The PDK used here is IHP SG13G2 with a modified .lib file: the timing, capacitance and power values were changed, while the .lef, .gds and wire RC files are unchanged. All results below are for the modified .lib, and differ from what the original PDK gives.

===== src/rtl/sanitizer_lockout_ctrl_if.sv =====
// Byte-forwarding handshake between the lockout controller and the core.
//   out_data   captured byte for the core
//   out_valid  out_data holds an unconsumed byte
//   out_ready  core accepts out_data this cycle
// master: controller side (drives data/valid). slave: core side (drives ready).
interface sanitizer_lockout_ctrl_if;
   logic [7:0] out_data;
   logic       out_valid;
   logic       out_ready;

   modport master (
      output out_data,
      output out_valid,
      input  out_ready
   );

   modport slave (
      input  out_data,
      input  out_valid,
      output out_ready
   );
endinterface


===== src/rtl/sanitizer_lockout_ctrl.sv =====
// Policy controller sequencing the Citadel input sanitizer.
// Runs an escalating-lockout FSM (ARMED / HOLD / COOLDOWN) driven by sanitizer
// attack pulses and forwards changed debounced bytes to the core.
// Optional feature macro: SANITIZER_PERMALOCK_EN adds a PERMA state entered on an
// attack in HOLD/COOLDOWN at MAX_LEVEL; only rst_n leaves it.
// Ports:
//   clk        system clock, posedge
//   rst_n      synchronous active-low reset
//   attack_in  one-cycle fuzzing-threshold pulse from the sanitizer
//   san_data   debounced byte from the sanitizer
//   out_if     master side of the byte handshake (out_data/out_valid/out_ready)
//   locked     high in HOLD (and PERMA); sanitizer output must be ignored
//   level      current escalation level, 0..MAX_LEVEL
//   overrun    sticky: a pending byte was overwritten; cleared only by reset
module sanitizer_lockout_ctrl #(
   parameter int unsigned BASE_LOCKOUT = 25_000_000,
   parameter int unsigned MAX_LEVEL    = 3,
   parameter int unsigned PROBATION    = 2_500_000,
   parameter int unsigned DECAY_CYCLES = 250_000_000,
   parameter int unsigned CNT_W        = 28
) (
   input  logic                            clk,
   input  logic                            rst_n,
   input  logic                            attack_in,
   input  logic [7:0]                      san_data,
   sanitizer_lockout_ctrl_if.master        out_if,
   output logic                            locked,
   output logic [1:0]                      level,
   output logic                            overrun
);

   typedef enum logic [1:0] {
      StArmed    = 2'd0,
      StHold     = 2'd1,
`ifdef SANITIZER_PERMALOCK_EN
      StPerma    = 2'd3,
`endif
      StCooldown = 2'd2
   } state_e;

   localparam logic [1:0] MaxLvl = 2'(MAX_LEVEL);

   state_e           state_q, state_d;
   logic [CNT_W-1:0] timer_q, timer_d;
   logic [1:0]       level_q, level_d;
   logic [1:0]       lvl_up;
   logic [7:0]       last_fwd_q, last_fwd_d;
   logic [7:0]       data_q, data_d;
   logic             valid_q, valid_d;
   logic             overrun_q, overrun_d;
   logic             capture_ok;
   logic             escalate;

   // Last cycle index of a lockout at the given level.
   function automatic logic [CNT_W-1:0] lock_last(input logic [1:0] lvl);
      return (CNT_W'(BASE_LOCKOUT) << lvl) - CNT_W'(1);
   endfunction

   always_comb begin
      state_d    = state_q;
      timer_d    = timer_q;
      level_d    = level_q;
      last_fwd_d = last_fwd_q;
      data_d     = data_q;
      valid_d    = valid_q;
      overrun_d  = overrun_q;
      capture_ok = 1'b0;
      escalate   = 1'b0;
      lvl_up     = (level_q == MaxLvl) ? level_q : level_q + 2'd1;

      case (state_q)
         StArmed: begin
            if (attack_in) begin
               // Attack also wins over a coincident decay expiry: no decrement.
               state_d = StHold;
               timer_d = lock_last(level_q);
            end else begin
               capture_ok = 1'b1;
               if (timer_q == CNT_W'(DECAY_CYCLES - 1)) begin
                  timer_d = '0;
                  if (level_q != 2'd0) level_d = level_q - 2'd1;
               end else begin
                  timer_d = timer_q + CNT_W'(1);
               end
            end
         end
         StHold: begin
            if (attack_in) begin
               escalate = 1'b1;
            end else if (timer_q == '0) begin
               state_d = StCooldown;
               timer_d = CNT_W'(PROBATION - 1);
            end else begin
               timer_d = timer_q - CNT_W'(1);
            end
         end
         StCooldown: begin
            if (attack_in) begin
               escalate = 1'b1;
            end else begin
               capture_ok = 1'b1;
               if (timer_q == '0) begin
                  state_d = StArmed;
                  timer_d = '0;
               end else begin
                  timer_d = timer_q - CNT_W'(1);
               end
            end
         end
`ifdef SANITIZER_PERMALOCK_EN
         StPerma: begin
            // Terminal until reset: no captures, timer frozen.
         end
`endif
         default: begin
            state_d = StArmed;
            timer_d = '0;
         end
      endcase

      if (escalate) begin
`ifdef SANITIZER_PERMALOCK_EN
         if (level_q == MaxLvl) begin
            state_d = StPerma;
         end else begin
            state_d = StHold;
            level_d = lvl_up;
            timer_d = lock_last(lvl_up);
         end
`else
         state_d = StHold;
         level_d = lvl_up;
         timer_d = lock_last(lvl_up);
`endif
      end

      // Capture wins over a same-cycle handshake; overwrite of a stalled byte is sticky.
      if (capture_ok && (san_data != last_fwd_q)) begin
         data_d     = san_data;
         last_fwd_d = san_data;
         valid_d    = 1'b1;
         if (valid_q && !out_if.out_ready) overrun_d = 1'b1;
      end else if (valid_q && out_if.out_ready) begin
         valid_d = 1'b0;
      end
   end

   always_ff @(posedge clk) begin
      if (!rst_n) begin
         state_q    <= StArmed;
         timer_q    <= '0;
         level_q    <= 2'd0;
         last_fwd_q <= 8'h00;
         data_q     <= 8'h00;
         valid_q    <= 1'b0;
         overrun_q  <= 1'b0;
      end else begin
         state_q    <= state_d;
         timer_q    <= timer_d;
         level_q    <= level_d;
         last_fwd_q <= last_fwd_d;
         data_q     <= data_d;
         valid_q    <= valid_d;
         overrun_q  <= overrun_d;
      end
   end

`ifdef SANITIZER_PERMALOCK_EN
   assign locked = (state_q == StHold) || (state_q == StPerma);
`else
   assign locked = (state_q == StHold);
`endif
   assign level            = level_q;
   assign overrun          = overrun_q;
   assign out_if.out_data  = data_q;
   assign out_if.out_valid = valid_q;

endmodule

===== src/flat_wrapper.sv =====
// flat-port wrapper written by rule: the top's interface ports become plain ports
module sanitizer_lockout_ctrl_flat 
#(
   parameter int unsigned BASE_LOCKOUT = 25_000_000,
   parameter int unsigned MAX_LEVEL    = 3,
   parameter int unsigned PROBATION    = 2_500_000,
   parameter int unsigned DECAY_CYCLES = 250_000_000,
   parameter int unsigned CNT_W        = 28
)
  (clk, rst_n, attack_in, san_data, locked, level, overrun, out_if_out_data, out_if_out_valid, out_if_out_ready);
  sanitizer_lockout_ctrl_if out_if_i ();
  input  logic clk;
  input  logic rst_n;
  input  logic attack_in;
  input  logic [7:0] san_data;
  output logic locked;
  output logic [1:0] level;
  output logic overrun;
  output wire logic [$bits(out_if_i.out_data)-1:0] out_if_out_data;
  output wire logic [$bits(out_if_i.out_valid)-1:0] out_if_out_valid;
  input wire logic [$bits(out_if_i.out_ready)-1:0] out_if_out_ready;
  assign out_if_out_data = out_if_i.out_data;
  assign out_if_out_valid = out_if_i.out_valid;
  assign out_if_i.out_ready = out_if_out_ready;
  sanitizer_lockout_ctrl #(.BASE_LOCKOUT(BASE_LOCKOUT), .MAX_LEVEL(MAX_LEVEL), .PROBATION(PROBATION), .DECAY_CYCLES(DECAY_CYCLES), .CNT_W(CNT_W)) u_core (.clk(clk), .rst_n(rst_n), .attack_in(attack_in), .san_data(san_data), .out_if(out_if_i), .locked(locked), .level(level), .overrun(overrun));
endmodule

===== config.mk =====
export PLATFORM = ihp-sg13g2
export DESIGN_NAME = sanitizer_lockout_ctrl_flat
export DESIGN_NICKNAME = d
export VERILOG_FILES = /design/src/rtl/sanitizer_lockout_ctrl_if.sv /design/src/rtl/sanitizer_lockout_ctrl.sv /design/src/flat_wrapper.sv
export SDC_FILE = /design/constraint.sdc
export NUM_CORES = 1
export LEC_CHECK = 0
export BUFFER_PORTS_ARGS = -buffer_cell sg13g2_buf_4
export CORE_MARGIN = 25
export CORE_UTILIZATION = 25
export DETAILED_ROUTE_END_ITERATION = 12
export LIB_FILES = /design/modified/sg13g2_stdcell_typ_1p20V_25C.lib
export PLACE_DENSITY = 0.47
export SLEW_MARGIN = 20
export SYNTH_ARGS = -nofsm -noshare
export SYNTH_HDL_FRONTEND = slang
export SYNTH_SLANG_ARGS = --single-unit

===== constraint.sdc =====
create_clock -name clk -period 2 [get_ports clk]
set_clock_uncertainty 0.2 [all_clocks]
set_input_delay 0.4 -clock clk [delete_from_list [all_inputs] [get_ports clk]]
set_output_delay 0.4 -clock clk [all_outputs]
set_load 0.005 [all_outputs]

===== ihp-sg13g2_excerpts/config.mk =====
# Some lines of ihp-sg13g2/config.mk
# A value set with ?= is a default, which the design's own settings replace.
export DONT_USE_CELLS += \
sg13g2_lgcp_1 \
sg13g2_sighold \
sg13g2_slgcp_1 \
sg13g2_dfrbp_2
export IO_PLACER_V ?= Metal2
export IO_PLACER_H ?= Metal3
export MIN_ROUTING_LAYER    ?= Metal2
export MAX_ROUTING_LAYER    ?= Metal5

===== ihp-sg13g2_excerpts/tech.lef =====
# Some lines of ihp-sg13g2/lef/sg13g2_tech.lef
LAYER Metal1
  TYPE ROUTING ;
  DIRECTION HORIZONTAL ;
  PITCH 0.42 ;
  WIDTH 0.16 ;
END Metal1
LAYER Metal2
  TYPE ROUTING ;
  DIRECTION VERTICAL ;
  PITCH 0.48 ;
  WIDTH 0.20 ;
END Metal2
LAYER Metal3
  TYPE ROUTING ;
  DIRECTION HORIZONTAL ;
  PITCH 0.42 ;
  WIDTH 0.20 ;
END Metal3
LAYER Metal4
  TYPE ROUTING ;
  DIRECTION VERTICAL ;
  PITCH 0.48 ;
  WIDTH 0.20 ;
END Metal4
LAYER Metal5
  TYPE ROUTING ;
  DIRECTION HORIZONTAL ;
  PITCH 0.42 ;
  WIDTH 0.20 ;
END Metal5
# Some lines of ihp-sg13g2/lef/sg13g2_stdcell.lef
SITE CoreSite
  CLASS CORE ;
  SIZE 0.48 BY 3.78 ;
END CoreSite

===== ihp-sg13g2_excerpts/setRC.tcl =====
# Some lines of ihp-sg13g2/setRC.tcl
# kohm/um and pF/um, for estimates until the routed wires are extracted.
set_layer_rc -layer Metal2 -resistance 2.53519E-03 -capacitance 1.69121E-04
set_layer_rc -layer Metal3 -resistance 1.54329E-03 -capacitance 1.82832E-04
set_layer_rc -layer Metal4 -resistance 6.31424E-04 -capacitance 1.66454E-04
set_layer_rc -layer Metal5 -resistance 6.84051E-04 -capacitance 8.57431E-05
set_wire_rc -signal -resistance 2.07259E-03 -capacitance 1.73072E-04
set_wire_rc -clock -resistance 2.48603E-03 -capacitance 1.44812E-04

===== ihp-sg13g2_excerpts/modified/cells.lib =====
/* Modified .lib (not the original IHP SG13G2 values) */
/* Excerpt of the modified library that the flow read. It holds, for a selection of cell families,
   the type with the most total area after synthesis (run 1). Some cells of the worst setup path
   after layout (run 1) are included. Delay tables are given for some arcs of that path, cut to the
   rows and columns near its slews and loads. Further tables are examples, with their first few
   index points only. Everything else is left out. */
/* /design/modified/sg13g2_stdcell_typ_1p20V_25C.lib (modified) */
library (sg13g2_stdcell_typ_1p20V_25C) {
  delay_model : table_lookup;
  capacitive_load_unit (1,pf);
  leakage_power_unit : "1pW";
  time_unit : "1ns";
  voltage_unit : "1V";
  nom_voltage : 1.2;
  power_lut_template (POWER_7x7ds1) {
    variable_1 : input_transition_time;
    variable_2 : total_output_net_capacitance;
  }
  lu_table_template (TIMING_DELAY_7x7ds1) {
    variable_1 : input_net_transition;
    variable_2 : total_output_net_capacitance;
  }
  power_lut_template (passive_POWER_7x1ds1) {
    variable_1 : input_transition_time;
  }
  cell (sg13g2_a21oi_1) {
    area : 9.072;
    cell_leakage_power : 301.075;
    pin (Y) {
      direction : "output";
      function : "!((A1*A2)+B1)";
      max_capacitance : 0.3;
      timing () {
        related_pin : "A1";
        timing_sense : negative_unate;
        timing_type : combinational;
        cell_rise (TIMING_DELAY_7x7ds1) {
          index_1 ("0.0186, 0.0966");
          index_2 ("0.001, 0.0234");
          values ( \
            "0.0262697, 0.100074", \
            "0.0406828, 0.118251" \
          );
        }
      }
      internal_power () {
        related_pin : "B1";
        rise_power (POWER_7x7ds1) {
          index_1 ("0.0186, 0.0966, 0.174");
          index_2 ("0.001, 0.0234, 0.039");
          values ( \
            "0.00158744, 0.00190417, 0.00187495", \
            "0.00154536, 0.00172801, 0.00176201", \
            "0.00165437, 0.00167382, 0.00171594" \
          );
        }
      }
    }
    pin (A1) {
      direction : "input";
      capacitance : 0.00322489;
    }
    pin (A2) {
      direction : "input";
      capacitance : 0.00326295;
    }
    pin (B1) {
      direction : "input";
      capacitance : 0.00307977;
    }
  }
  cell (sg13g2_and2_1) {
    area : 9.072;
    cell_leakage_power : 235.313;
    pin (X) {
      direction : "output";
      function : "(A*B)";
      max_capacitance : 0.3;
      timing () {
        related_pin : "A";
        timing_sense : positive_unate;
        timing_type : combinational;
        cell_rise (TIMING_DELAY_7x7ds1) {
          index_1 ("0.0186, 0.0966");
          index_2 ("0.001, 0.0234, 0.039");
          values ( \
            "0.0444193, 0.0905049, 0.119786", \
            "0.0659864, 0.112724, 0.141954" \
          );
        }
      }
    }
    pin (A) {
      direction : "input";
      capacitance : 0.00310192;
    }
    pin (B) {
      direction : "input";
      capacitance : 0.00309407;
    }
  }
  cell (sg13g2_buf_1) {
    area : 7.2576;
    cell_leakage_power : 136.793;
    pin (X) {
      direction : "output";
      function : "A";
      max_capacitance : 0.3;
      timing () {
        related_pin : "A";
        timing_sense : positive_unate;
        timing_type : combinational;
        cell_fall (TIMING_DELAY_7x7ds1) {
          index_1 ("0.174, 0.3294");
          index_2 ("0.001, 0.0234");
          values ( \
            "0.0674694, 0.104617", \
            "0.084944, 0.124537" \
          );
        }
      }
    }
    pin (A) {
      direction : "input";
      capacitance : 0.00316875;
    }
  }
  cell (sg13g2_dfrbpq_1) {
    area : 48.9888;
    cell_leakage_power : 1215.03;
    pin (Q) {
      direction : "output";
      function : "IQ";
      max_capacitance : 0.3;
      timing () {
        related_pin : "CLK";
        timing_sense : non_unate;
        timing_type : rising_edge;
        cell_fall (TIMING_DELAY_7x7ds1) {
          index_1 ("0.0186, 0.0966, 0.174");
          index_2 ("0.0234, 0.039");
          values ( \
            "0.1422, 0.165737", \
            "0.16786, 0.19149", \
            "0.185033, 0.208637" \
          );
        }
      }
    }
    pin (CLK) {
      direction : "input";
      capacitance : 0.00326822;
      internal_power () {
        rise_power (passive_POWER_7x1ds1) {
          index_1 ("0.0186, 0.0966");
          values ( \
            "0.0114887, 0.0110869" \
          );
        }
      }
    }
    pin (D) {
      direction : "input";
      capacitance : 0.00167515;
    }
    pin (RESET_B) {
      direction : "input";
      capacitance : 0.00600226;
    }
    ff (IQ,IQN) {
      clear : "RESET_B'";
      clocked_on : "CLK";
      next_state : "D";
    }
  }
  cell (sg13g2_inv_1) {
    area : 5.4432;
    cell_leakage_power : 143.017;
    pin (Y) {
      direction : "output";
      function : "!(A)";
      max_capacitance : 0.3;
      timing () {
        related_pin : "A";
        timing_sense : negative_unate;
        timing_type : combinational;
        cell_rise (TIMING_DELAY_7x7ds1) {
          index_1 ("0.0186, 0.0966");
          index_2 ("0.001, 0.0234");
          values ( \
            "0.0156292, 0.0645216", \
            "0.0302734, 0.096808" \
          );
        }
      }
    }
    pin (A) {
      direction : "input";
      capacitance : 0.00421515;
    }
  }
  cell (sg13g2_mux2_1) {
    area : 18.144;
    cell_leakage_power : 487.751;
    pin (X) {
      direction : "output";
      function : "(!S*A0)+(S*A1)";
      max_capacitance : 0.3;
      timing () {
        related_pin : "A0";
        timing_sense : positive_unate;
        timing_type : combinational;
        cell_rise (TIMING_DELAY_7x7ds1) {
          index_1 ("0.0186, 0.0966, 0.174");
          index_2 ("0.001, 0.0234");
          values ( \
            "0.0544337, 0.103091", \
            "0.0789026, 0.127789", \
            "0.0955535, 0.145055" \
          );
        }
      }
    }
    pin (A0) {
      direction : "input";
      capacitance : 0.00325324;
    }
    pin (A1) {
      direction : "input";
      capacitance : 0.00337499;
    }
    pin (S) {
      direction : "input";
      capacitance : 0.00590886;
    }
  }
  cell (sg13g2_nand2_1) {
    area : 7.2576;
    cell_leakage_power : 120.243;
    pin (Y) {
      direction : "output";
      function : "!(A*B)";
      max_capacitance : 0.3;
    }
    pin (A) {
      direction : "input";
      capacitance : 0.00328996;
    }
    pin (B) {
      direction : "input";
      capacitance : 0.00339506;
    }
  }
  cell (sg13g2_nand3_1) {
    area : 9.072;
    pin (Y) {
      direction : "output";
      function : "!(A*B*C)";
      max_capacitance : 0.3;
      timing () {
        related_pin : "C";
        timing_sense : negative_unate;
        timing_type : combinational;
        cell_fall (TIMING_DELAY_7x7ds1) {
          index_1 ("0.0966, 0.174, 0.3294, 0.6408");
          index_2 ("0.001, 0.0234");
          values ( \
            "0.0671432, 0.181248", \
            "0.0809101, 0.202648", \
            "0.0998317, 0.239297", \
            "0.12452, 0.3" \
          );
        }
      }
    }
    pin (A) {
      direction : "input";
      capacitance : 0.00328294;
    }
    pin (B) {
      direction : "input";
      capacitance : 0.00343082;
    }
    pin (C) {
      direction : "input";
      capacitance : 0.00339625;
    }
  }
  cell (sg13g2_nor2_1) {
    area : 7.2576;
    cell_leakage_power : 224.723;
    pin (Y) {
      direction : "output";
      function : "!(A+B)";
      max_capacitance : 0.3;
    }
    pin (A) {
      direction : "input";
      capacitance : 0.00297987;
    }
    pin (B) {
      direction : "input";
      capacitance : 0.00286068;
    }
  }
  cell (sg13g2_nor2b_1) {
    area : 9.072;
    pin (Y) {
      direction : "output";
      function : "!(A+!B_N)";
      max_capacitance : 0.3;
      timing () {
        related_pin : "A";
        timing_sense : negative_unate;
        timing_type : combinational;
        cell_fall (TIMING_DELAY_7x7ds1) {
          index_1 ("0.0186, 0.0966");
          index_2 ("0.001, 0.0234, 0.039");
          values ( \
            "0.0170546, 0.0574958, 0.0844046", \
            "0.0336018, 0.0934346, 0.122681" \
          );
        }
      }
    }
    pin (A) {
      direction : "input";
      capacitance : 0.00286501;
    }
    pin (B_N) {
      direction : "input";
      capacitance : 0.00222061;
    }
  }
  cell (sg13g2_nor3_2) {
    area : 16.3296;
    pin (Y) {
      direction : "output";
      function : "!(A+B+C)";
      max_capacitance : 0.6;
      timing () {
        related_pin : "A";
        timing_sense : negative_unate;
        timing_type : combinational;
        cell_rise (TIMING_DELAY_7x7ds1) {
          index_1 ("0.0186, 0.0966, 0.174");
          index_2 ("0.001, 0.0468, 0.078");
          values ( \
            "0.0544599, 0.21412, 0.321227", \
            "0.0740145, 0.235459, 0.342954", \
            "0.0856245, 0.252414, 0.35994" \
          );
        }
      }
    }
    pin (A) {
      direction : "input";
      capacitance : 0.0056445;
    }
    pin (B) {
      direction : "input";
      capacitance : 0.00563676;
    }
    pin (C) {
      direction : "input";
      capacitance : 0.00546041;
    }
  }
  cell (sg13g2_nor4_1) {
    area : 10.8864;
    pin (Y) {
      direction : "output";
      function : "!(A+B+C+D)";
      max_capacitance : 0.3;
      timing () {
        related_pin : "B";
        timing_sense : negative_unate;
        timing_type : combinational;
        cell_rise (TIMING_DELAY_7x7ds1) {
          index_1 ("0.0186, 0.0966");
          index_2 ("0.001, 0.0234");
          values ( \
            "0.0865589, 0.294696", \
            "0.106107, 0.315203" \
          );
        }
      }
    }
    pin (A) {
      direction : "input";
      capacitance : 0.00292701;
    }
    pin (B) {
      direction : "input";
      capacitance : 0.00294294;
    }
    pin (C) {
      direction : "input";
      capacitance : 0.00291288;
    }
    pin (D) {
      direction : "input";
      capacitance : 0.00277594;
    }
  }
  cell (sg13g2_o21ai_1) {
    area : 9.072;
    cell_leakage_power : 301.403;
    pin (Y) {
      direction : "output";
      function : "!((A1+A2)*B1)";
      max_capacitance : 0.3;
      timing () {
        related_pin : "A1";
        timing_sense : negative_unate;
        timing_type : combinational;
        cell_fall (TIMING_DELAY_7x7ds1) {
          index_1 ("0.0186, 0.0966, 0.174");
          index_2 ("0.039, 0.0648");
          values ( \
            "0.181364, 0.275295", \
            "0.212727, 0.306823", \
            "0.241167, 0.336249" \
          );
        }
      }
    }
    pin (A1) {
      direction : "input";
      capacitance : 0.00360756;
    }
    pin (A2) {
      direction : "input";
      capacitance : 0.00357444;
    }
    pin (B1) {
      direction : "input";
      capacitance : 0.0034343;
    }
  }
  cell (sg13g2_or2_1) {
    area : 9.072;
    cell_leakage_power : 149.363;
    pin (X) {
      direction : "output";
      function : "(A+B)";
      max_capacitance : 0.3;
      timing () {
        related_pin : "A";
        timing_sense : positive_unate;
        timing_type : combinational;
        cell_rise (TIMING_DELAY_7x7ds1) {
          index_1 ("0.0186, 0.0966, 0.174");
          index_2 ("0.001, 0.0234");
          values ( \
            "0.0479117, 0.10399", \
            "0.0795008, 0.136024", \
            "0.0998725, 0.157134" \
          );
        }
      }
    }
    pin (A) {
      direction : "input";
      capacitance : 0.0025675;
    }
    pin (B) {
      direction : "input";
      capacitance : 0.002389;
    }
  }
  cell (sg13g2_tiehi) {
    area : 7.2576;
    cell_leakage_power : 101.035;
    pin (L_HI) {
      direction : "output";
      function : "1";
    }
  }
  cell (sg13g2_xnor2_1) {
    area : 14.5152;
    cell_leakage_power : 249.302;
    pin (Y) {
      direction : "output";
      function : "!(A^B)";
      max_capacitance : 0.3;
      timing () {
        related_pin : "A";
        timing_sense : non_unate;
        timing_type : combinational;
        cell_rise (TIMING_DELAY_7x7ds1) {
          index_1 ("0.0186, 0.0966");
          index_2 ("0.001, 0.0234, 0.039");
          values ( \
            "0.0331816, 0.113713, 0.168572", \
            "0.0499821, 0.133336, 0.188416" \
          );
        }
      }
      internal_power () {
        related_pin : "B";
        rise_power (POWER_7x7ds1) {
          index_1 ("0.0186, 0.0966");
          index_2 ("0.001, 0.0234, 0.039");
          values ( \
            "0.00978423, 0.00974357, 0.00952159", \
            "0.00936949, 0.0095634, 0.00951628" \
          );
        }
      }
    }
    pin (A) {
      direction : "input";
      capacitance : 0.00545314;
    }
    pin (B) {
      direction : "input";
      capacitance : 0.00493566;
    }
  }
}

(results with the modified .lib)
; ---- Word-level counts from Yosys, hierarchy flattened
; Index checks and enable logic that the tools add are counted.
[word_totals]
register_bits = 42
input_bits = 12
output_inout_bits = 13
elab_cells = 78
[op_classes]
add_sub_neg = 6
n_eq_ne = 16
shift = 2
mux = 27
bitwise_logic = 1
reduce_logical = 19
[op_table]
columns = operator, count
row1 = 2-to-1 mux 28 bit, 7
row2 = case mux 28 bit (3 select lines), 1
row3 = subtractor 28 x 1 -> 28 bit (second input constant), 3
row4 = << shifter 25 x 2 -> 28 bit (first input constant), 2
row5 = adder 28 x 1 -> 28 bit (second input constant), 1
row6 = == test 28 bit (second input constant), 1
row7 = logical NOT 28 bit, 1
row8 = 2-to-1 mux 2 bit, 11
row9 = AND reduction 5 bit, 2
row10 = nonzero test 2 bit, 5
row11 = != test 3 x 2 -> 1 bit (second input constant), 3
row12 = != test 8 bit, 1
row13 = 2-to-1 mux 1 bit, 7
row14 = != test 2 x 1 -> 1 bit (second input constant), 3
row15 = != test 2 bit (second input constant), 3
row16 = != test 3 x 1 -> 1 bit (second input constant), 2
row17 = case mux 2 bit (3 select lines), 1
row18 = OR reduction 2 bit, 3
row19 = == test 2 bit (second input constant), 2
row20 = AND reduction 2 bit, 2
row21 = AND reduction 4 bit, 1
row22 = logical AND 1 bit, 3
row23 = adder 2 x 1 -> 2 bit (second input constant), 1
row24 = == test 2 x 1 -> 1 bit (second input constant), 1
row25 = 4 further kinds, 4

; ---- Logic depth before layout (Yosys ltp)
; Gate-level depths: netlist (run 1).
[logic_depth]
depth_word = 6
ltp_mapped = 9
ltp_nobuf = 6

; ---- Worst setup path after synthesis (run 1)
; No wires, ideal clock.
[synth_path]
path_type = input to register
startpoint = input port san_data[7]
endpoint = register u_core.last_fwd_q[1]
setup_time_ns = 0.078
arrival_time_ns = 0.896
required_time_ns = 1.722
path_slack_ns = 0.826
path_stages = 6
path_buffers = 1
cell_sequence = xnor2_1 -> nand4_1 -> o21ai_1 -> buf_1 -> mux2_1 -> and2_1
[synth_via]
elab_chain_cells = 2
[synth_rtl]
columns = element, line_no
row1 = from (decl), flat_wrapper.sv:15  ; input logic [7:0] san_data;
row2 = != test 8 bit, sanitizer_lockout_ctrl.sv:138  ; if (capture_ok && (san_data != last_fwd_q)) begin
row3 = logical AND 1 bit, sanitizer_lockout_ctrl.sv:138
row4 = to (signal assigned), sanitizer_lockout_ctrl.sv:161  ; last_fwd_q <= last_fwd_d;
row5 = to (decl), sanitizer_lockout_ctrl.sv:47  ; logic [7:0] last_fwd_q, last_fwd_d;
; Every way passes these cells.
; A chain may end at the register's enable or synchronous reset.

; ---- Worst setup path after layout (run 1)
[layout_path]
startpoint = register u_core.timer_q[23]
endpoint = register u_core.timer_q[0]
[layout_via]
elab_chain_cells = 5
elab_cells_between_ends = 10
classes_between = 1 x eq/ne / 8 x mux / 1 x reduce/logical
[layout_rtl]
columns = element, line_no
row1 = from (decl), sanitizer_lockout_ctrl.sv:44  ; logic [CNT_W-1:0] timer_q, timer_d;
row2 = from (signal assigned), sanitizer_lockout_ctrl.sv:159  ; timer_q <= timer_d;
row3 = == test 28 bit / logical NOT 28 bit (equally long branches), "sanitizer_lockout_ctrl.sv:79, sanitizer_lockout_ctrl.sv:90, sanitizer_lockout_ctrl.sv:102"
row4 = 2-to-1 mux 28 bit (on tied branches), "sanitizer_lockout_ctrl.sv:79, sanitizer_lockout_ctrl.sv:90, sanitizer_lockout_ctrl.sv:102"
row5 = 2-to-1 mux 28 bit (on tied branches), "sanitizer_lockout_ctrl.sv:73, sanitizer_lockout_ctrl.sv:88, sanitizer_lockout_ctrl.sv:98"
row6 = case mux 28 bit (3 select lines) *, sanitizer_lockout_ctrl.sv:71  ; case (state_q)
row7 = 2-to-1 mux 28 bit *, sanitizer_lockout_ctrl.sv:121  ; if (escalate) begin
; Every way passes the cells marked *; elsewhere a longest branch is shown, timed or not. The select of a mux whose other input is x is not followed.

; ---- Use of the excerpt's cells after synthesis (run 1)
[synth_cells_by_type]
columns = lib_cell, count, total_area_um2
row1 = dfrbpq_1, 42, 2057.5
row2 = xnor2_1, 27, 391.9
row3 = a21oi_1, 43, 390.1
row4 = o21ai_1, 31, 281.2
row5 = nor2_1, 37, 268.5
row6 = mux2_1, 11, 199.6
row7 = nand2_1, 27, 196.0
row8 = nand3_1, 21, 190.5
row9 = buf_1, 22, 159.7
row10 = and2_1, 16, 145.2
row11 = nor4_1, 13, 141.5
row12 = nor2b_1, 9, 81.6
row13 = or2_1, 8, 72.6
row14 = inv_1, 12, 65.3
row15 = nor3_2, 1, 16.3
row16 = tiehi, 1, 7.3
row17 = types not in the excerpt (17), 133, 1565.5
row18 = all cells, 454, 6230.3

; ---- Worst setup path after layout (run 1), arc by arc
; Extracted parasitics: loads include the wires, and delays are computed at the effective capacitance, not at the whole load.
[layout_launch]
path_type = register to register
launch_clock_arrival_ns = 0.1163
[layout_path_arcs]
columns = lib_cell, arc, edge_in_out, wire_delay_in_ns, in_slew_ns, output_load_pF, cell_delay_ns
row1 = dfrbpq_1, CLK->Q, rise->fall, 0.0000, 0.0208, 0.0359, 0.1611
row2 = nor4_1, B->Y, fall->rise, 0.0012, 0.0786, 0.0149, 0.2314
row3 = nand3_1, C->Y, rise->fall, 0.0001, 0.2324, 0.0161, 0.1744
row4 = nor3_2, A->Y, fall->rise, 0.0004, 0.1352, 0.0297, 0.1825
row5 = o21ai_1, A1->Y, rise->fall, 0.0005, 0.1724, 0.0525, 0.2890
row6 = buf_1, A->X, fall->fall, 0.0012, 0.2792, 0.0122, 0.0986
row7 = nor2_1, A->Y, fall->rise, 0.0001, 0.0337, 0.0039, 0.0496
row8 = nor2b_1, A->Y, rise->fall, 0.0000, 0.0531, 0.0027, 0.0281
[layout_capture]
arrival_time_ns = 1.3346
required_time_ns = 1.8401
path_slack_ns = 0.5055

(results with the modified .lib)
==> metrics.log, run 1 <==
[metrics] worst path cell trace: nor4_1 -> nand3_1 -> nor3_2 -> o21ai_1 -> buf_1 -> nor2_1 -> nor2b_1
[metrics] cell taking the most area after synthesis: sg13g2_dfrbpq_1
[metrics] area share of the largest cell type after synthesis: 0.3302
[metrics] weighted congestion reported at the end of routability-driven placement: 0.5464
[metrics] sequential area share after synthesis: 0.3302
[metrics] number of gates given a new drive strength after cts: 0
[metrics] Post CTS Setup Buffer Count: 0
[metrics] Distinct cells, synth: 33
[metrics] Antenna Nets Post-Route: 0
[metrics] mux share of post-synthesis cell area: 0.03203
[metrics] CP required: 1.84 ns
[metrics] cell types with the largest area share after synthesis: sg13g2_dfrbpq_1 33%, sg13g2_xnor2_1 6.3%, sg13g2_a21oi_1 6.3%
[metrics] CTS buffer count: 9
[metrics] top_reg_cell synth: sg13g2_dfrbpq_1
[metrics] Critical Path Start Type: flop
[metrics] initial antenna violation count: 0
[metrics] critical path arrival: 1.33 ns
[metrics] count of hold buffers inserted by post-cts repair: 0
[metrics] Setup CP Type: flop to flop
[metrics] combined area of all synthesized cells: 6231 um^2
[metrics] Slowest cell on crit path: sg13g2_o21ai_1
[metrics] DIE WIDTH: 207.9 um
[metrics] net count of the finished layout: 540
[metrics] area overhead of the layout relative to synthesis: 13.54%
[metrics] Post-Synthesis Cells: 454
[metrics] clock slew seen by the registers of the worst setup and hold paths: 0.02 ns
[metrics] clock root cell: sg13g2_buf_8
[metrics] combinational family with the most area after synthesis: simple AND/OR/NAND/NOR gates
[metrics] buffer and inverter count on the worst path: 1
[metrics] setup repair after global routing missed its margin: no
[metrics] Min Hold Slack: 0.01689 ns
[metrics] highest ir drop seen on vdd: 2358 uV
[metrics] routed len/inst: 29.23 um
[metrics] Synth Register Bits: 42
[metrics] Period minus WS final: 1.495 ns
[metrics] final-report max-slew violation count: 0
[metrics] Crit Path Max Fanout: 8
[metrics] Routed Metal2 length: 7.447 mm
[metrics] insertion delay to the later sink of the worst-skew pair: 0.12 ns
[metrics] Hold Path Origin: u_core.out_if.out_valid$_SDFFE_PN0P_
[metrics] result of the run: finished, final reports clean
[metrics] kind of cell with the highest combined delay on the critical path: simple AND/OR/NAND/NOR gates
[metrics] initial cell density of the core: 0.2561
[metrics] Total Wirelength: 15.55 mm
[metrics] full die area: 43210 um^2
[metrics] tapcell count: 0
[metrics] Worst Setup Slack, final: 0.5055 ns
[metrics] core area: 24330 um^2
[metrics] total of max-cap violations: 0
[metrics] XOR/XNOR Fraction of Synth Area: 0.09785
[metrics] vias in the first global route: 3526
[metrics] startpoint of the worst register-to-register path: u_core.timer_q[23]$_SDFF_PN0_
[metrics] most frequent standard cell in the layout excluding fill and tap cells: sg13g2_a21oi_1
[metrics] Remaining Overflow, GRT: 0
[metrics] simple-gate share of the synthesized area: 0.3273
[metrics] relative slew slack: 0.8104
[metrics] IO buf count: 24
[metrics] IO Count: 25
[metrics] Total Routing Usage GR: 0.04920
[metrics] Compound-Gate Fraction of Synth Area: 0.1526
[metrics] share of layout cells above drive strength 1: 0.08647
[metrics] routed vias: 3491
[metrics] drt first-iter violations: 218
[metrics] pwr dens: 308.0 nW/um^2
[metrics] # diodes: 0
[metrics] fraction of the cycle the final worst path needs: 0.7473
[metrics] setup violators final: 0
[metrics] summed negative setup slack over all endpoints: 0 ns
[metrics] maximum frequency from static timing analysis: 669.1 MHz
[metrics] count of placed standard cells including taps: 517
[metrics] Hold/Removal Path Class: flop to flop
[metrics] largest net degree at the start of global routing: 9
[metrics] TritonRoute pass-1 iters: 4
[metrics] per-instance average area after synthesis: 13.72 um^2
[metrics] Hold Fails Final Rpt: 0
[metrics] Yosys Warn Count: 1
[metrics] length of routed Metal3 wiring: 7.387 mm
[metrics] Leak: 1929 nW
[metrics] non-filler instance count after layout: 532
[metrics] buffers from clock root to sink, at most: 2
[metrics] post-place setup slack: 0.5215 ns
[metrics] DR top layer: Metal5
[metrics] highest-count cells in the layout ignoring fill and taps: 43 x sg13g2_a21oi_1, 42 x sg13g2_dfrbpq_1, 42 x sg13g2_tiehi, 37 x sg13g2_nor2_1, 32 x sg13g2_buf_1
[metrics] Rows: 41
[metrics] Die H: 207.9 um
[metrics] average vias per placed instance: 6.562
[metrics] delay of the slowest cell on the worst path: 0.29 ns
[metrics] Metal4 WL post-DR: 638 um
[metrics] filler instances: 1680
[metrics] total half-perimeter wirelength after legalization and detailed placement: 12.18 mm
[metrics] number of H-tree levels: 3
[metrics] max-fanout violation count: 0
[metrics] category of the worst setup path capture point: flop
[metrics] CTS Sinks: 42
[metrics] crit path launch: u_core.timer_q[23]$_SDFF_PN0_
[metrics] wire length of the first global-routing pass: 24.02 mm
[metrics] Remaining DRCs: 0
[metrics] clock tree from TritonCTS: done
[metrics] actual transition at the worst max-transition pin: 0.4754 ns
area by class of cell:
| class | count | area [um^2] | area share |
|---|---|---|---|
| multi-input combinational | 365 | 3799 | 0.5371 |
| sequential | 42 | 2058 | 0.2908 |
| timing repair buffer | 56 | 580.6 | 0.08207 |
| tie | 42 | 304.8 | 0.04309 |
| clock buffer | 15 | 266.7 | 0.03770 |
| inverter | 12 | 65.32 | 0.009233 |
power breakdown:
part	internal, mW	switching, mW
logic	0.117	0.196
registers	1.25	0.0501
clock network	0.273	0.289
total	1.64	0.536
cells in the mapped netlist, types with 15 or more instances:
library cell,instances
sg13g2_xnor2_1,27
sg13g2_nand2_1,27
sg13g2_nor2_1,37
sg13g2_o21ai_1,31
sg13g2_dfrbpq_1,42
sg13g2_nand2b_1,19
sg13g2_nor3_1,24
sg13g2_and2_1,16
sg13g2_buf_1,22
sg13g2_a21oi_1,43
sg13g2_xor2_1,15
sg13g2_nand3_1,21
final timing paths:
check	endpoint	depth (start not counted)	slack, ns
setup reg to reg	u_core.timer_q[0]$_SDFF_PN0_	7	0.51
hold / removal	u_core.out_if.out_valid$_SDFFE_PN0P_	2	0.02
setup / recovery	u_core.timer_q[0]$_SDFF_PN0_	7	0.51
hold reg to reg	u_core.out_if.out_valid$_SDFFE_PN0P_	2	0.02
state kept, by name, indices dropped and copies added, names as in the netlist:
signal	flops
u_core.level	2
u_core.last_fwd_q	8
u_core.out_if.out_valid	1
u_core.overrun	1
u_core.state_q	2
u_core.timer_q	28
cells by family (layout without fill, tap and decap cells):
family                 after synthesis  count (layout)
AND/OR/NAND/NOR                    216             216
AO/OA/AOI/OAI                       96              96
flip-flops                          42              42
buffers and inverters               46              83
multiplexers                        11              11
XOR/XNOR                            42              42
other                                1              42
per-stage QoR:
step	instance area (um^2)	total power, mW	util
6_report	7074	2.179	0.2908
5_1_grt	7074	2.280	0.2908
4_1_cts	7074	2.194	0.2908
3_5_place_dp	6808	1.617	0.2799
3_3_place_gp	6808	1.617	0.2799
2_1_floorplan	6528	1.517	-
layer usage:
layer	vias to the layer above	global-route usage
Metal1	1751	-
Metal2	1650	0.1174
Metal3	85	0.08221
Metal4	5	0.0008279
Metal5	-	0
worst register-to-register path, stage delays in order (launching register included):
cell and delay, ns:
sg13g2_dfrbpq_1 0.16, sg13g2_nor4_1 0.23, sg13g2_nand3_1 0.17, sg13g2_nor3_2 0.18, sg13g2_o21ai_1 0.29, sg13g2_buf_1 0.10
sg13g2_nor2_1 0.05, sg13g2_nor2b_1 0.03
No activity file was read; power rests on OpenSTA's default activity.
==> run 2: changes to the inputs <==
--- a/config.mk
+++ b/config.mk
@@ -5,12 +5,13 @@
 export SDC_FILE = /design/constraint.sdc
 export NUM_CORES = 1
 export LEC_CHECK = 0
+export ABC_AREA = 1
 export BUFFER_PORTS_ARGS = -buffer_cell sg13g2_buf_4
 export CORE_MARGIN = 25
 export CORE_UTILIZATION = 25
 export DETAILED_ROUTE_END_ITERATION = 12
 export LIB_FILES = /design/modified/sg13g2_stdcell_typ_1p20V_25C.lib
-export PLACE_DENSITY = 0.47
+export PLACE_DENSITY = 0.48
 export SLEW_MARGIN = 20
 export SYNTH_ARGS = -nofsm -noshare
 export SYNTH_HDL_FRONTEND = slang
==> constraint.sdc (replaced) <==
create_clock -name clk -period 1.5 [get_ports clk]
set_clock_uncertainty 0.2 [all_clocks]
set_input_delay 0.3 -clock clk [delete_from_list [all_inputs] [get_ports clk]]
set_output_delay 0.3 -clock clk [all_outputs]
set_load 0.005 [all_outputs]
(results with the modified .lib)
==> run 2 against run 1 <==
  * The flow now finishes with violations (setup timing)
  * Sequential cell count unchanged
  * Critical path depth up 14
  * Combinational power grew to 3.2 times the previous value
  * Clock power grew 34%
  * Sequential power grew 45%
  * Critical path type unchanged
  * Critical endpoint is now u_core.timer_q[9]$_SDFF_PN0_
  * Highest routed layer unchanged
==> metrics.log, run 2 <==
[metrics] average vias per placed instance: 5.392 (was 6.562)
[metrics] combinational family with the most area after synthesis: simple AND/OR/NAND/NOR gates (unchanged)
[metrics] setup violators final: 30 (was 0)
[metrics] CTS buffer count: 9 (unchanged)
[metrics] per-instance average area after synthesis: 12.32 um^2 (was 13.72 um^2)
[metrics] Distinct cells, synth: 29 (was 33)
[metrics] fraction of the cycle the final worst path needs: 1.241 (was 0.7473)
[metrics] mux share of post-synthesis cell area: 0 (was 0.03203)
[metrics] buffers from clock root to sink, at most: 2 (unchanged)
[metrics] clock root cell: sg13g2_buf_8 (unchanged)
[metrics] actual transition at the worst max-transition pin: 0.2678 ns (was 0.4754 ns)
[metrics] sequential area share after synthesis: 0.3736 (was 0.3302)
[metrics] result of the run: finished, violations left (was finished, final reports clean)
[metrics] kind of cell with the highest combined delay on the critical path: simple AND/OR/NAND/NOR gates (unchanged)
[metrics] Rows: 38 (was 41)
[metrics] Total Routing Usage GR: 0.04940 (was 0.04920)
[metrics] Total Wirelength: 14.01 mm (was 15.55 mm)
[metrics] final-report max-slew violation count: 0 (unchanged)
[metrics] initial cell density of the core: 0.2594 (was 0.2561)
[metrics] CP required: 1.34 ns (was 1.84 ns)
[metrics] Largest Register: u_core.timer_q (unchanged)
[metrics] setup repair after global routing missed its margin: yes (was no)
[metrics] Remaining DRCs: 0 (unchanged)
[metrics] # diodes: 0 (unchanged)
[metrics] number of flip-flops in the largest register: 28 (unchanged)
[metrics] routed vias: 3478 (was 3491)
[metrics] worst path cell trace: nor2_2 -> nand4_1 -> nor2_2 -> nand3_1 -> nor3_2 -> nand3_1 -> buf_2 -> nor2_2 -> nand2_2 -> nor2_2 -> nand2_2 -> nor3_2 -> nand3_1 -> nor3_2 -> a21oi_2 -> nor2_2 -> buf_2 -> nor2_2 -> buf_8 -> o21ai_1 -> a21oi_1 (was nor4_1 -> nand3_1 -> nor3_2 -> o21ai_1 -> buf_1 -> nor2_1 -> nor2b_1)
[metrics] category of the worst setup path capture point: flop (unchanged)
[metrics] IO Count: 25 (unchanged)
[metrics] largest registers: u_core.timer_q x28, u_core.last_fwd_q x8 (unchanged)
[metrics] Period minus WS final: 1.861 ns (was 1.495 ns)
[metrics] insertion delay to the later sink of the worst-skew pair: 0.12 ns (about the same)
[metrics] area share of the largest cell type after synthesis: 0.3736 (was 0.3302)
[metrics] combined area of all synthesized cells: 5509 um^2 (was 6231 um^2)
[metrics] Leak: 1561 nW (was 1929 nW)
[metrics] cell with the most instances after synthesis: sg13g2_inv_1 (was sg13g2_a21oi_1)
[metrics] maximum frequency from static timing analysis: 537.2 MHz (was 669.1 MHz)
[metrics] critical path arrival: 1.70 ns (was 1.33 ns)
[metrics] Synth Register Bits: 42 (unchanged)
[metrics] full die area: 39380 um^2 (was 43210 um^2)
[metrics] crit-path most repeated cell: sg13g2_nor2_2
[metrics] Routed Metal2 length: 7.080 mm (was 7.447 mm)
[metrics] number of H-tree levels: 3 (unchanged)
[metrics] Remaining Overflow, GRT: 0 (unchanged)
[metrics] length of routed Metal3 wiring: 6.206 mm (was 7.387 mm)
[metrics] Antenna Nets Post-Route: 0 (unchanged)
[metrics] most common library cells after synthesis: 84 x sg13g2_inv_1, 81 x sg13g2_nor2_1, 76 x sg13g2_a21oi_1 (was 43 x sg13g2_a21oi_1, 42 x sg13g2_dfrbpq_1, 37 x sg13g2_nor2_1)
[metrics] initial antenna violation count: 0 (unchanged)
[metrics] total of max-cap violations: 0 (unchanged)
[metrics] net count of the finished layout: 653 (was 540)
[metrics] core area: 21240 um^2 (was 24330 um^2)
[metrics] Critical Path Start Type: flop (unchanged)
[metrics] Hold Fails Final Rpt: 0 (unchanged)
[metrics] Setup CP Type: flop to flop (unchanged)
[metrics] Post-Synthesis Cells: 447 (was 454)
[metrics] violations in the final reports: setup timing
[metrics] weighted congestion reported at the end of routability-driven placement: 0.4974 (was 0.5464)
[metrics] clock slew seen by the registers of the worst setup and hold paths: 0.02 ns (about the same)
[metrics] clock tree from TritonCTS: done (unchanged)
[metrics] top_reg_cell synth: sg13g2_dfrbpq_1 (unchanged)
[metrics] pwr dens: 490.1 nW/um^2 (was 308.0 nW/um^2)
[metrics] buffer and inverter count on the worst path: 3 (was 1)
[metrics] tapcell count: 0 (unchanged)
[metrics] highest-count cells in the layout ignoring fill and taps: 109 x sg13g2_buf_1, 81 x sg13g2_inv_1, 79 x sg13g2_nor2_1, 63 x sg13g2_a21oi_1, 42 x sg13g2_tiehi (was 43 x sg13g2_a21oi_1, 42 x sg13g2_dfrbpq_1, 42 x sg13g2_tiehi, 37 x sg13g2_nor2_1, 32 x sg13g2_buf_1)
[metrics] TritonRoute pass-1 iters: 4 (unchanged)
[metrics] Worst Setup Slack, final: -0.3615 ns (was 0.5055 ns)
[metrics] Yosys Warn Count: 1 (unchanged)
[metrics] IO buf count: 24 (unchanged)
[metrics] share of layout cells above drive strength 1: 0.1628 (was 0.08647)
[metrics] wire length of the first global-routing pass: 22.22 mm (was 24.02 mm)
[metrics] highest ir drop seen on vdd: 5529 uV (was 2358 uV)
[metrics] vias in the first global route: 3616 (was 3526)
[metrics] cell types with the largest area share after synthesis: sg13g2_dfrbpq_1 37%, sg13g2_a21oi_1 13%, sg13g2_nor2_1 11% (was sg13g2_dfrbpq_1 33%, sg13g2_xnor2_1 6.3%, sg13g2_a21oi_1 6.3%)
[metrics] XOR/XNOR Fraction of Synth Area: 0.06061 (was 0.09785)
[metrics] most frequent standard cell in the layout excluding fill and tap cells: sg13g2_buf_1 (was sg13g2_a21oi_1)
[metrics] summed negative setup slack over all endpoints: -9.407 ns (was 0 ns)
[metrics] largest net degree at the start of global routing: 9 (unchanged)
[metrics] relative slew slack: 0.8932 (was 0.8104)
[metrics] Metal4 WL post-DR: 706 um (was 638 um)
[metrics] Compound-Gate Fraction of Synth Area: 0.1982 (was 0.1526)
[metrics] simple-gate share of the synthesized area: 0.2645 (was 0.3273)
[metrics] Die H: 198.4 um (was 207.9 um)
[metrics] routed len/inst: 21.73 um (was 29.23 um)
[metrics] Slowest cell on crit path: sg13g2_dfrbpq_2 (was sg13g2_o21ai_1)
[metrics] total half-perimeter wirelength after legalization and detailed placement: 10.36 mm (was 12.18 mm)
[metrics] max-fanout violation count: 0 (unchanged)
[metrics] drt first-iter violations: 165 (was 218)
[metrics] delay of the slowest cell on the worst path: 0.13 ns (was 0.29 ns)
[metrics] CTS Sinks: 42 (unchanged)
[metrics] Crit Path Max Fanout: 6 (was 8)
[metrics] Hold/Removal Path Class: flop to flop (unchanged)
[metrics] non-filler instance count after layout: 645 (was 532)
[metrics] cell taking the most area after synthesis: sg13g2_dfrbpq_1 (unchanged)
[metrics] DIE WIDTH: 198.4 um (was 207.9 um)
[metrics] count of placed standard cells including taps: 578 (was 517)
[metrics] area overhead of the layout relative to synthesis: 35.41% (was 13.54%)
## run 2: kinds of logic (layout without fill, tap and decap cells)
family / Yosys count / in the layout
flops: 42 / 42
buf+inv: 96 / 253
compound gates: 115 / 115
other cells: 1 / 42
simple gates: 170 / 170
xor+xnor: 23 / 23
## run 2: layout make-up
cell class | instances | area, um^2
Clock buffer | 15 | 266.7
Fill cell | 1443 | 13780
Inverter | 86 | 480.8
Multi-Input combinational cell | 308 | 2983
Sequential cell | 42 | 2061
Tie cell | 42 | 304.8
Timing Repair Buffer | 152 | 1363
## run 2: path summary, 6_finish.rpt
kind	startpoint	end	slack, ns	depth (start not counted)
worst min-delay path	u_core.out_if.out_valid$_SDFFE_PN0P_	u_core.out_if.out_valid$_SDFFE_PN0P_	0.01	2
worst min register to register	u_core.out_if.out_valid$_SDFFE_PN0P_	u_core.out_if.out_valid$_SDFFE_PN0P_	0.01	2
worst max register to register	u_core.timer_q[0]$_SDFF_PN0_	u_core.timer_q[9]$_SDFF_PN0_	-0.36	21
worst max-delay path	u_core.timer_q[0]$_SDFF_PN0_	u_core.timer_q[9]$_SDFF_PN0_	-0.36	21
## run 2: report_power, final
| part | total (mW) | switching, mW | internal, mW |
|---|---|---|---|
| clock | 0.757 | 0.391 | 0.364 |
| sequential | 1.89 | 0.0956 | 1.79 |
| combinational | 1.01 | 0.645 | 0.365 |
| total | 3.66 | 1.13 | 2.52 |
## run 2: what timing repair did
item / in CTS / in global routing
hold buffers: 1 / 0
pin swaps: 6 / 22
endpoints found under the setup margin: 30 / 30
setup buffers: 51 / 9
hold endpoints to repair: 1 / 0
resized for setup: 15 / 25
## run 2: through the flow
stage | area, um^2 | setup WS [ns] | utilization | total power [mW] | hold WS [ns]
5_1_grt | 7459 | -0.5072 | 0.3512 | 3.861 | 0.02828
3_5_place_dp | 6641 | -0.2868 | 0.3127 | 2.734 | -0.004537
2_1_floorplan | 5808 | -0.4138 | - | 2.431 | -0.01446
3_3_place_gp | 6641 | -0.2442 | 0.3127 | 2.740 | -0.005622
6_report | 7459 | -0.3615 | 0.3512 | 3.656 | 0.01294
4_1_cts | 7328 | -0.2535 | 0.3451 | 3.604 | 0.01682
## run 2: worst register-to-register path, stage by stage, from the launching register on
cell and delay (ns):
sg13g2_dfrbpq_2 0.13, sg13g2_nor2_2 0.05, sg13g2_nand4_1 0.11, sg13g2_nor2_2 0.07, sg13g2_nand3_1 0.10, sg13g2_nor3_2 0.11
sg13g2_nand3_1 0.08, sg13g2_buf_2 0.06, sg13g2_nor2_2 0.05, sg13g2_nand2_2 0.05, sg13g2_nor2_2 0.06, sg13g2_nand2_2 0.05
sg13g2_nor3_2 0.07, sg13g2_nand3_1 0.10, sg13g2_nor3_2 0.09, sg13g2_a21oi_2 0.04, sg13g2_nor2_2 0.08, sg13g2_buf_2 0.08
sg13g2_nor2_2 0.04, sg13g2_buf_8 0.06, sg13g2_o21ai_1 0.04, sg13g2_a21oi_1 0.04
## run 2: per-layer routing
metal   up-vias  GRT usage  share of wire
Metal1     1829          -              -
Metal2     1555     0.1193           0.51
Metal3       92    0.07932           0.44
Metal4        2   0.003267          0.050
Metal5        -  0.0002672         0.0014
